$ cat src/rtl/qpu_trigger_scheduler.sv
// rtl/qpu_trigger_scheduler.sv - timed trigger event release scheduler
//
// Accepts timestamped trigger events into a FIFO and, while running, releases
// each one onto the trigger outputs on the edge where the timeline reaches its
// timestamp.
//
// Ports:
//   clk, rst_n          core clock, asynchronous active-low reset
//   i_start, i_stop     one-cycle pulses moving IDLE->RUN and RUN->IDLE
//   push_valid/ready    event handshake; push_ready = FIFO not full
//   push_time/data/mask event timestamp, data word and channel mask
//   o_time              timeline counter (0 in IDLE, saturates at all-ones)
//   o_clk_ena           high while running
//   o_data, o_valid     last released data word; one-cycle channel mask pulse
//   o_count             FIFO occupancy
//   o_late, o_ovf       sticky late-release and timeline-saturation flags

module qpu_trigger_scheduler #(
  parameter int TIME_W  = 32,
  parameter int DATA_W  = 16,
  parameter int EVT_NUM = 8,
  parameter int DEPTH   = 8
) (
  input  logic                     clk,
  input  logic                     rst_n,
  input  logic                     i_start,
  input  logic                     i_stop,
  input  logic                     push_valid,
  output logic                     push_ready,
  input  logic [TIME_W-1:0]        push_time,
  input  logic [DATA_W-1:0]        push_data,
  input  logic [EVT_NUM-1:0]       push_mask,
  output logic [TIME_W-1:0]        o_time,
  output logic                     o_clk_ena,
  output logic [DATA_W-1:0]        o_data,
  output logic [EVT_NUM-1:0]       o_valid,
  output logic [$clog2(DEPTH):0]   o_count,
  output logic                     o_late,
  output logic                     o_ovf
);

  localparam int AW = $clog2(DEPTH);
  localparam int CW = AW + 1;
  localparam logic [TIME_W-1:0] TIME_MAX = '1;

  typedef enum logic {
    ST_IDLE,
    ST_RUN
  } state_t;

  state_t state, state_nxt;

  logic [TIME_W-1:0]  mem_time [DEPTH];
  logic [DATA_W-1:0]  mem_data [DEPTH];
  logic [EVT_NUM-1:0] mem_mask [DEPTH];

  logic [AW-1:0]      rd_ptr, wr_ptr;
  logic [CW-1:0]      count;
  logic [TIME_W-1:0]  t_next;
  logic               push_fire;
  logic               pop_fire;
  logic               time_clr;
  logic               time_adv;
  logic               flags_clr;

  // Ready depends on the registered count only, so a full FIFO refuses a
  // push even on an edge that also pops.
  assign push_ready = (count < CW'(DEPTH));
  assign push_fire  = push_valid & push_ready;
  assign o_count    = count;
  assign o_clk_ena  = (state == ST_RUN);

  // Value the timeline takes on the coming edge; it saturates rather than wraps.
  assign t_next = (o_time == TIME_MAX) ? TIME_MAX : o_time + 1'b1;

  always_ff @(posedge clk or negedge rst_n) begin
    if (!rst_n) begin
      state <= ST_IDLE;
    end else begin
      state <= state_nxt;
    end
  end

  always_comb begin
    state_nxt = state;
    pop_fire  = 1'b0;
    time_clr  = 1'b0;
    time_adv  = 1'b0;
    flags_clr = 1'b0;
    case (state)
      ST_IDLE: begin
        if (i_start) begin
          state_nxt = ST_RUN;
          time_clr  = 1'b1;
          flags_clr = 1'b1;
        end
      end
      ST_RUN: begin
        if (i_stop) begin
          state_nxt = ST_IDLE;
          time_clr  = 1'b1;
        end else begin
          time_adv = 1'b1;
          // Compare against t_next so the pulse lands in the cycle where
          // o_time equals the timestamp.
          pop_fire = (count != '0) && (mem_time[rd_ptr] <= t_next);
        end
      end
      default: state_nxt = ST_IDLE;
    endcase
  end

  // Storage carries no reset; validity is defined by the pointers and count.
  always_ff @(posedge clk) begin
    if (push_fire) begin
      mem_time[wr_ptr] <= push_time;
      mem_data[wr_ptr] <= push_data;
      mem_mask[wr_ptr] <= push_mask;
    end
  end

  always_ff @(posedge clk or negedge rst_n) begin
    if (!rst_n) begin
      o_time  <= '0;
      o_data  <= '0;
      o_valid <= '0;
      o_late  <= 1'b0;
      o_ovf   <= 1'b0;
      rd_ptr  <= '0;
      wr_ptr  <= '0;
      count   <= '0;
    end else begin
      if (time_clr) begin
        o_time <= '0;
      end else if (time_adv) begin
        o_time <= t_next;
      end

      if (flags_clr) begin
        o_late <= 1'b0;
        o_ovf  <= 1'b0;
      end else begin
        if (time_adv && (t_next == TIME_MAX)) begin
          o_ovf <= 1'b1;
        end
        if (pop_fire && (mem_time[rd_ptr] < t_next)) begin
          o_late <= 1'b1;
        end
      end

      o_valid <= pop_fire ? mem_mask[rd_ptr] : '0;
      if (pop_fire) begin
        o_data <= mem_data[rd_ptr];
        rd_ptr <= rd_ptr + 1'b1;
      end
      if (push_fire) begin
        wr_ptr <= wr_ptr + 1'b1;
      end

      case ({push_fire, pop_fire})
        2'b10:   count <= count + 1'b1;
        2'b01:   count <= count - 1'b1;
        default: count <= count;
      endcase
    end
  end

endmodule

$ cat config.mk
export PLATFORM = asap7
export DESIGN_NAME = qpu_trigger_scheduler
export DESIGN_NICKNAME = d
export VERILOG_FILES = /design/src/rtl/qpu_trigger_scheduler.sv
export SDC_FILE = /design/constraint.sdc
export NUM_CORES = 1
export LEC_CHECK = 0
export BUFFER_PORTS_ARGS = -buffer_cell BUFx4_ASAP7_75t_R
export CELL_PAD_IN_SITES_DETAIL_PLACEMENT = 1
export CELL_PAD_IN_SITES_GLOBAL_PLACEMENT = 1
export CORE_MARGIN = 1
export CORE_UTILIZATION = 40
export CORNER = TC
export CTS_CLUSTER_DIAMETER = 50
export DETAILED_ROUTE_END_ITERATION = 10
export GPL_TIMING_DRIVEN = 0
export PLACE_DENSITY = 0.75
export SETUP_SLACK_MARGIN = 15.0
export SLEW_MARGIN = 20
export SYNTH_ARGS = -nofsm -noshare
export SYNTH_HDL_FRONTEND = slang
export SYNTH_SLANG_ARGS = --single-unit
$ cat constraint.sdc
# times in ps, capacitances in fF
create_clock -name clk -period 780 [get_ports clk]
set_clock_uncertainty 5 [all_clocks]
set_input_delay 156 -clock clk [delete_from_list [all_inputs] [get_ports clk]]
set_output_delay 156 -clock clk [all_outputs]
set_load 2 [all_outputs]
==> flow_summary.json, run 1 <==
{
  "hold_depth": 1,
  "hold_viol": 0,
  "synth_top_cell_area_share": 0.355,
  "grt_max_degree": 70,
  "numCtsBuffers": 29,
  "wl_m4_mm": 1.00,
  "stdcell_area_um2": 406,
  "core_area_um2": 916,
  "clockBufferDepth": 3,
  "dp_worst_setup_slack_ps": -3.21,
  "m2_length_mm": 4.07,
  "crit_path_frequent_cell": "BUFx6f",
  "ys.warnings.count": 1,
  "root_buffer": "BUFx8",
  "synthTopCellsByArea": "DFFHQNx1 (35%), AO21x1 (12%), NOR2x1 (9.8%)",
  "postRouteAntennaNets": 0,
  "avgSynthCellArea_um2": 0.127,
  "worst_pin_slew_ps": 223,
  "ff2ff_path_depth": 19,
  "slew_viol_final": 0,
  "required_ps": 855,
  "path_cells": "OR5x1 -> BUFx6f -> OR4x1 -> BUFx6f -> OR3x2 -> BUFx6f -> OA21x2 -> XOR2x2 -> AND5x2 -> AND5x1 -> OA211x2 -> BUFx6f -> NOR2x2 -> BUFx6f -> AND2x2 -> FAx1 -> AND3x1 -> OA22x2 -> NOR2x1",
  "drt-initial-drc-count": 660,
  "die_height_um": 32.3,
  "fp.dieW_um": 32.3,
  "endpoint_kind": "register",
  "setup_viol": 0,
  "cts_tree": "built",
  "postSynth.asyncResetShare": 0.133,
  "drtPass1Iterations": 4,
  "finalWorstSetupSlack_ps": 28.1,
  "area_growth_pct": 10.3,
  "num_vias": 27966,
  "layout_common_cells": "AO21x1 (513), DFFHQNx1 (448), NOR2x1 (413), INVx1 (256), NAND2x1 (209)",
  "cp.depth": 19,
  "p_leak_nw": 362,
  "final_nets": 3182,
  "layout_commonest_cell": "AO21x1",
  "drt-wirelength-per-cell_um": 3.21,
  "drv_cap": 0,
  "gp_congestion": 0.598,
  "peakVddDrop_v": 0.00316,
  "grtUsagem2": 0.285,
  "drc": 0,
  "ys.flop_type": "DFFHQNx1",
  "regToRegSetupSlack_ps": 28,
  "grt_usage": 0.123,
  "via_per_inst": 8.17,
  "startpoint_type": "register",
  "cts_hold_repair.buffers": 0,
  "dpl.hpwl_mm": 7.74,
  "min_from": "o_ovf",
  "num_rows": 112,
  "cp_num_buf_inv": 5,
  "use_m4": 0.0206,
  "port_buffers": 124,
  "clk_latency_ps": 106,
  "use_m3": 0.267,
  "synth_area_um2": 368,
  "rr_startpoint": "o_time[3]",
  "worst-path-max-fanout": 10,
  "dieArea_um2": 1050,
  "synth_top_area_cell": "DFFHQNx1",
  "cpPeakStageDelay_ps": 72,
  "regToRegEndpoint": "o_count[1]",
  "rsz0062_at_grt": "no",
  "initial_utilization": 0.402,
  "synthCells": 2889,
  "wirelength_mm": 11.0,
  "gr-total-overflow": 0,
  "path_delay_family": "simple AND/OR/NAND/NOR gates",
  "place_area_um2": 392,
  "cp_slowest_cell": "DFFASRHQNx1",
  "setup.worst_path.class": "reg -> reg",
  "fin_crit_sh": 0.964,
  "grt.busiest_layer": "M2",
  "path_clk_slew_ps": 17,
  "status": "completed",
  "max_slew_margin": 0.302,
  "clkSinkCount": 517,
  "antennaDiodeCount": 0,
  "grt_pass1_wl_mm": 15.8,
  "ys_ff_latch": 517,
  "hold_end": "o_ovf",
  "clock.fmax_mhz": 1330,
  "hold_class": "reg -> reg",
  "synth-seq-area-share": 0.426,
  "arrival_ps": 827,
  "ios": 125,
  "routed-wl-m3_mm": 5.60,
  "finalCriticalPeriod_ps": 752,
  "drive_above_1_share": 0.276,
  "grt_pass1_vias": 25729,
  "htreeDepth": 1,
  "power_density_nw_per_um2": 7350,
  "ys_types": 44
}
Yosys cell counts, drive strengths merged, types with 2 or more instances:
cell         n
AND2        82
AOI21       14
BUF        218
NOR3         6
OR2         51
AOI211       3
AO221        6
OA22         2
INV        256
OA211      186
NOR2       415
AO33         2
DFFHQN     448
OA31         7
OR4         21
AND5         3
AND3        25
AND4        13
AO21       513
MAJ          8
OR3        106
OAI21       49
NAND3        2
DFFASRHQN   69
OR5          9
OAI22       20
XNOR2       24
AO32         9
XOR2        12
AO22        13
NAND2      209
OA21        84
worst max-delay path by stage:
stage                       endpoint       from  slack [ps]
after floorplan           o_count[1]  o_time[1]          84
after global routing      o_count[1]  o_time[0]          16
after global placement    o_count[1]  o_time[1]           8
after detailed placement  o_count[1]  o_time[1]          -3
after CTS                 o_count[1]  o_time[1]          22
final                     o_count[1]  o_time[3]          28
power by group:
part | total (mW) | internal (mW) | switching (mW)
combinational | 1.31 | 0.637 | 0.672
clock | 0.618 | 0.327 | 0.291
sequential | 1.06 | 0.967 | 0.0909
kinds of logic after synthesis:
group,count (synthesis),share of synthesized area
buffers and inverters,474,0.0760
adders and majority gates,9,0.00341
AOI/OAI and AO/OA,910,0.250
and+or+nand+nor,942,0.229
other,1,0.000119
DFF,517,0.426
xor gates and xnor gates,36,0.0157
through the flow:
stage / power, mW / utilization / instances / hold WS [ps] / TNS [ps]
after detailed placement: 2.38 / 0.428 / 3362 / 55.2 / -3.21
final: 2.99 / 0.443 / 3422 / 55.5 / 0
after CTS: 2.98 / 0.442 / 3416 / 54.9 / 0
after global routing: 3.06 / 0.443 / 3422 / 55.1 / 0
after global placement: 2.36 / 0.428 / 3362 / 54.8 / 0
after floorplan: 2.10 / - / 2957 / 52.3 / 0
area by class of cell:
| cell class | count | area [um^2] |
|---|---|---|
| fill | 5713 | 510 |
| multi-input combinational | 1897 | 183 |
| inverter | 256 | 11.2 |
| timing repair buffer | 132 | 13.4 |
| tie | 69 | 3.02 |
| clock buffer | 44 | 11.9 |
| clock inverter | 8 | 1.27 |
| tap | 281 | 8.19 |
| sequential | 517 | 157 |
| buffer | 218 | 17.0 |
state kept, by name, summed over array words and instances (netlist names):
register	count
o_data	16
rd_ptr	3
wr_ptr	3
o_time	32
o_valid	8
o_clk_ena	1
o_late	1
o_count	4
mem_time	256
o_ovf	1
mem_data	128
mem_mask	64
repair_timing:
item                       4_1_cts  5_1_grt
gates resized for setup          2        5
pin swaps                        0        6
setup endpoints to repair        2        1
setup buffers                    2        6
layer usage:
metal / vias to the layer above / share of wire
M5: 2 / 0.027
M6: 2 / 0.00018
M2: 15929 / 0.37
M7: - / 0.0012
M3: 1770 / 0.51
M1: 10031 / -
M4: 232 / 0.091
No activity file was read; power rests on OpenSTA's default activity.
==> run 2, diff against run 1 <==
--- a/config.mk
+++ b/config.mk
@@ -5,6 +5,7 @@
 export SDC_FILE = /design/constraint.sdc
 export NUM_CORES = 1
 export LEC_CHECK = 0
+export ABC_AREA = 1
 export BUFFER_PORTS_ARGS = -buffer_cell BUFx4_ASAP7_75t_R
 export CELL_PAD_IN_SITES_DETAIL_PLACEMENT = 1
 export CELL_PAD_IN_SITES_GLOBAL_PLACEMENT = 1
==> run 2 against run 1 <==
Against the previous run:
- routed wire length shrank 0.50%
- sequential cell count did not move
- largest power group unchanged
- total power is 49% higher
- via count fell by 2.7%
- worst setup slack improved by 85 ps
==> flow_summary.json, run 2 <==
{
  "cts_hold_repair.buffers": 0,
  "drt-initial-drc-count": 465,
  "drv_cap": 0,
  "port_buffers": 124,
  "power.total_mw": 4.45,
  "hold_viol": 0,
  "ys.flop_type": "DFFHQNx1",
  "wirelength_mm": 10.9,
  "die_height_um": 32.5,
  "worst-path-max-fanout": 10,
  "cp_slowest_cell": "DFFASRHQNx1",
  "routed-wl-m3_mm": 5.61,
  "synth-seq-area-share": 0.422,
  "ff2ff_path_depth": 19,
  "status": "completed",
  "top_layer_used": "M5",
  "finalCriticalPeriod_ps": 667,
  "area_growth_pct": 10.4,
  "setup-tns-final_ps": 0,
  "arrival_ps": 743,
  "drc": 0,
  "htreeDepth": 1,
  "hold_class": "reg -> reg",
  "cp_num_buf_inv": 4,
  "setup.worst_path.class": "reg -> reg",
  "fillCellCount": 5687,
  "num_vias": 27208,
  "layout_common_cells": "AO21x1 (669), NOR2x1 (647), DFFHQNx1 (448), INVx1 (184), BUFx2 (182)",
  "ys_types": 39,
  "p_leak_nw": 323,
  "path_clk_slew_ps": 17,
  "postSynth.asyncResetShare": 0.133,
  "initial_utilization": 0.404,
  "ios": 125,
  "worst_pin_slew_ps": 116,
  "crit_path_frequent_cell": "NAND2x1",
  "hold_slack_ps": 53.5,
  "drt-wirelength-per-cell_um": 3.22,
  "fin_util": 0.446,
  "num_rows": 112,
  "final_nets": 3156,
  "grt_pass1_vias": 25668,
  "gp_congestion": 0.603,
  "multiInputGateArea_um2": 192,
  "root_buffer": "BUFx8",
  "cts_tree": "built",
  "grt_max_degree": 70,
  "grt_usage": 0.122,
  "yosysMostFrequentCell": "AO21x1",
  "via_per_inst": 8.01,
  "cts_setup_buffers": 0,
  "fin_crit_sh": 0.855,
  "ctsResizeCount": 0,
  "antennaDiodeCount": 0,
  "regMostFlops": "mem_time",
  "numCtsBuffers": 29,
  "top_regs": "mem_time: 256 flops, mem_data: 128 flops, mem_mask: 64 flops",
  "ys.warnings.count": 1,
  "path_cells": "INVx1 -> BUFx2 -> BUFx2 -> BUFx2 -> OA21x2 -> OAI21x1 -> NAND2x1 -> NOR2x1 -> OAI21x1 -> AOI21x1 -> OAI21x1 -> NAND2x1 -> NAND2x1 -> NAND2x2 -> AOI21x1 -> NOR2x2 -> FAx1 -> NAND2x1 -> OA21x2",
  "clk_latency_ps": 106,
  "cp.depth": 19,
  "required_ps": 856,
  "dieArea_um2": 1050,
  "slew_viol_final": 0,
  "clkSinkCount": 517,
  "core_area_um2": 919,
  "regArea_um2": 157,
  "postRouteAntennaNets": 0,
  "clock.fmax_mhz": 1500,
  "m2_length_mm": 4.06,
  "synthTopCellsByArea": "DFFHQNx1 (35%), AO21x1 (16%), NOR2x1 (15%)",
  "largest_reg_flops": 256,
  "wl_m4_mm": 1.04,
  "power_density_nw_per_um2": 10900,
  "dpl.hpwl_mm": 7.97,
  "synth_top_area_cell": "DFFHQNx1",
  "peakVddDrop_v": 0.00332,
  "setup_viol": 0,
  "clockBufferDepth": 3,
  "drtPass1Iterations": 4,
  "layout_commonest_cell": "AO21x1",
  "hold_depth": 1,
  "drive_above_1_share": 0.181,
  "fp.dieW_um": 32.5,
  "rsz0062_at_grt": "no",
  "grt_pass1_wl_mm": 15.7,
  "path_delay_family": "buffers and inverters",
  "startpoint_type": "register",
  "synth_common_cells": "AO21x1 (669), NOR2x1 (647), DFFHQNx1 (448)",
  "gr-total-overflow": 0,
  "synthCells": 2870,
  "cpPeakStageDelay_ps": 79,
  "dp.cells": 3343,
  "synth_top_cell_area_share": 0.352,
  "final_cells": 3398,
  "avgSynthCellArea_um2": 0.129,
  "endpoint_kind": "register",
  "max_slew_margin": 0.637,
  "ys_ff_latch": 517,
  "synth_area_um2": 371
}
run 2: where the power goes:
group / internal (mW) / switching, mW
Sequential: 1.44 / 0.277
Combinational: 0.983 / 1.09
Clock: 0.366 / 0.293
run 2: metal layers:
| metal | vias up | global-route usage |
|---|---|---|
| M6 | 0 | 0 |
| M7 | - | 0 |
| M5 | 0 | 0.0175 |
| M3 | 1557 | 0.268 |
| M2 | 15598 | 0.282 |
| M4 | 168 | 0.0221 |
| M1 | 9885 | - |
run 2: path summary, 6_finish.rpt:
check                              to  slack, ps  startpoint
max                        o_count[1]        113   rd_ptr[1]
min                            o_late         54      o_late
max reg2reg                o_count[1]        113   rd_ptr[1]
min reg2reg                    o_late         54      o_late
max in group asynchronous  o_valid[3]        606       rst_n
min in group asynchronous  o_time[17]         63       rst_n
run 2: cell type report:
cell class	instances	area share
clock inverter	7	0.00281
multi-input combinational	1973	0.468
timing repair buffer	125	0.0319
buffer	191	0.0352
sequential	517	0.382
clock buffer	47	0.0323
tie	69	0.00736
inverter	188	0.0202
tap	281	0.0200
run 2: cells by family after synthesis:
family | Yosys count | synth area share
AOI/OAI and AO/OA | 1065 | 0.288
and+or+nand+nor | 860 | 0.208
DFF | 517 | 0.422
buffers and inverters | 379 | 0.0612
xor gates and xnor gates | 45 | 0.0196
adders and majority gates | 3 | 0.00126
other | 1 | 0.000118
run 2: worst reg2reg max path: stages, from the launching register on:
cell and delay, ps:
DFFASRHQNx1 79, INVx1 35, BUFx2 47, BUFx2 56
BUFx2 51, OA21x2 33, OAI21x1 11, NAND2x1 37
NOR2x1 35, OAI21x1 20, AOI21x1 14, OAI21x1 19
NAND2x1 13, NAND2x1 18, NAND2x2 14, AOI21x1 32
NOR2x2 22, FAx1 61, NAND2x1 21, OA21x2 23
run 2: metrics by stage:
stage / cell area (um^2) / worst slack [ps]
floorplan: 374 / 208
global placement: 395 / 138
global route: 410 / 92.3
CTS: 410 / 118
detailed placement: 395 / 128
finish: 410 / 113
==> run 3, diff against run 2 <==
--- a/config.mk
+++ b/config.mk
@@ -15,7 +15,7 @@
 export CTS_CLUSTER_DIAMETER = 50
 export DETAILED_ROUTE_END_ITERATION = 10
 export GPL_TIMING_DRIVEN = 0
-export PLACE_DENSITY = 0.75
+export PLACE_DENSITY = 0.77
 export SETUP_SLACK_MARGIN = 15.0
 export SLEW_MARGIN = 20
 export SYNTH_ARGS = -nofsm -noshare
==> constraint.sdc (replaced) <==
# times in ps, capacitances in fF
create_clock -name clk -period 600 [get_ports clk]
set_clock_uncertainty 5 [all_clocks]
set_input_delay 120 -clock clk [delete_from_list [all_inputs] [get_ports clk]]
set_output_delay 120 -clock clk [all_outputs]
set_load 2 [all_outputs]
==> run 3 against run 2 <==
Against the previous run:
- worst setup slack got worse by 100 ps
- combinational power is 36% higher
- via count grew 3.4%
- critical path depth unchanged
- sequential power rose by 30%
- global-route usage increased by 0.17 points
- die area is the same
- sequential share of layout area shrank 1.2 points
- utilization rose by 1.5 points
- critical endpoint unchanged
- largest power group unchanged
==> flow_summary.json, run 3 (synthesis gave the netlist of run 2 again) <==
{
  "status": "completed",
  "clkSinkCount": 517,
  "final_nets": 3264,
  "drc": 0,
  "drt-initial-drc-count": 462,
  "worst_pin_slew_ps": 103,
  "top_regs": "mem_time: 256 flops, mem_data: 128 flops, mem_mask: 64 flops",
  "swShare": 0.375,
  "regToRegEndpoint": "o_count[1]",
  "path_cells": "INVx2 -> BUFx6f -> BUFx6f -> AO21x1 -> AOI21x1 -> OA21x2 -> NOR2x1 -> INVx2 -> XOR2x2 -> NOR2x1 -> NAND3x1 -> NOR2x1 -> NAND2x1 -> NOR2x1 -> AOI21x1 -> NOR2x2 -> FAx1 -> NAND2x1 -> OA21x2",
  "arrival_ps": 663,
  "endpoint_kind": "register",
  "layout_commonest_cell": "AO21x1",
  "routed-wl-m3_mm": 5.86,
  "hold_class": "in -> async",
  "cts_tree": "built",
  "root_buffer": "BUFx8",
  "dieArea_um2": 1050,
  "worst-path-max-fanout": 8,
  "num_rows": 112,
  "crit_path_frequent_cell": "NOR2x1",
  "fin_util": 0.461,
  "fp.dieW_um": 32.5,
  "grt_usage": 0.124,
  "grt_max_degree": 70,
  "grt_pass1_vias": 26036,
  "wl_m4_mm": 1.06,
  "grt_pass1_wl_mm": 15.9,
  "m2_length_mm": 4.02,
  "startpoint_type": "register",
  "p_sw_mw": 2.19,
  "cp_slowest_cell": "DFFASRHQNx1",
  "largest_reg_flops": 256,
  "gr-total-overflow": 0,
  "via_per_inst": 8.02,
  "drive_above_1_share": 0.221,
  "fin_crit_sh": 0.978,
  "place_area_um2": 395,
  "rr_startpoint": "rd_ptr[1]",
  "num_vias": 28135,
  "finalCriticalPeriod_ps": 587,
  "max_slew_margin": 0.677,
  "numCtsBuffers": 29,
  "initial_utilization": 0.404,
  "cts_hold_repair.buffers": 0,
  "power_density_nw_per_um2": 13800,
  "stdcell_area_um2": 424,
  "area_growth_pct": 14.1,
  "cp_num_buf_inv": 4,
  "antennaDiodeCount": 0,
  "clock.fmax_mhz": 1700,
  "drt-wirelength-per-cell_um": 3.21,
  "setup.worst_path.class": "reg -> reg",
  "cpPeakStageDelay_ps": 80,
  "die_height_um": 32.5,
  "worstSetupStartpoint": "rd_ptr[1]",
  "p_comb_frac": 0.483,
  "path_delay_family": "simple AND/OR/NAND/NOR gates",
  "setup_viol": 0,
  "layout_common_cells": "AO21x1 (669), NOR2x1 (628), DFFHQNx1 (448), INVx1 (179), BUFx2 (146)",
  "dpl.hpwl_mm": 8.01,
  "ios": 125,
  "port_buffers": 124,
  "internal_power_mw": 3.65,
  "clk_latency_ps": 107,
  "pwr-share-clk": 0.136,
  "regToRegSetupSlack_ps": 13,
  "p_seq_frac": 0.382,
  "postRouteAntennaNets": 0,
  "fillCellCount": 5804,
  "clockBufferDepth": 3,
  "hold_viol": 0,
  "rsz0062_at_grt": "yes",
  "core_area_um2": 919,
  "path_clk_slew_ps": 24,
  "ff2ff_path_depth": 19,
  "wirelength_mm": 11.3,
  "multiInputGateArea_um2": 194,
  "drtPass1Iterations": 5,
  "slew_viol_final": 0,
  "regMostFlops": "mem_time",
  "regArea_um2": 157,
  "peakVddDrop_v": 0.00404,
  "required_ps": 676,
  "htreeDepth": 1,
  "drv_cap": 0,
  "p_leak_nw": 349,
  "gp_congestion": 0.603
}
==> run 3: cell types whose count changed in the layout (fill, tap and decap cells not counted), moves of 11 or more <==
cell	delta
NAND2x1	-16
BUFx4f	+11
NAND2x2	+16
NOR2x2	+19
NOR2x1	-19
BUFx2	-36
BUFx3	+115
BUFx6f	+14
==> run 3: power groups by stage <==
stage | Combinational (mW) | Clock, mW | Sequential (mW)
floorplan | 2.25 | 0 | 2.22
global placement | 2.61 | 0 | 2.25
detailed placement | 2.66 | 0 | 2.27
CTS | 2.71 | 0.793 | 2.23
global route | 2.93 | 0.820 | 2.26
finish | 2.82 | 0.792 | 2.23
==> run 3: worst max path at each step <==
stage                     slack, ps  cells past startpoint         end
final                            13                     19  o_count[1]
after floorplan                  28                     19  o_count[1]
after global routing              4                     19  o_count[1]
after detailed placement        -63                     19  o_count[1]
after CTS                        12                     17  o_count[1]
after global placement          -54                     19  o_count[1]
==> run 3: what timing repair did <==
action,in CTS,in global routing
gates resized for setup,68,66
endpoints found under the setup margin,31,30
cloned,0,2
setup buffers,38,67
pin swaps,13,49
==> run 3: stage by stage <==
stage / TNS, ps / hold WS, ps / setup WS (ps) / instances / power [mW]
finish: 0 / 28.2 / 13.2 / 3506 / 5.84
global route: 0 / 25.7 / 3.59 / 3506 / 6.01
CTS: 0 / 32.7 / 12.1 / 3435 / 5.74
detailed placement: -753 / 53.4 / -63.4 / 3343 / 4.93
global placement: -620 / 53.5 / -53.5 / 3343 / 4.86
floorplan: 0 / 51.1 / 27.8 / 2938 / 4.48
==> run 3: area by class of cell <==
class                           instances  share of cell area
Buffer                                191              0.0399
Multi-Input combinational cell       1973               0.458
Tie cell                               69             0.00712
Clock inverter                          8             0.00351
Tap cell                              281              0.0193
Timing Repair Buffer                  233              0.0543
Sequential cell                       517               0.370
Inverter                              188              0.0198
Clock buffer                           46              0.0275
==> run 3: metal layers <==
layer  vias up  track usage  share of wire
M1       10099            -              -
M2       16085        0.276           0.36
M3        1744        0.276           0.52
M4         207       0.0220          0.094
M5           0       0.0244          0.028
M6           0            0              0
M7           -            0              0
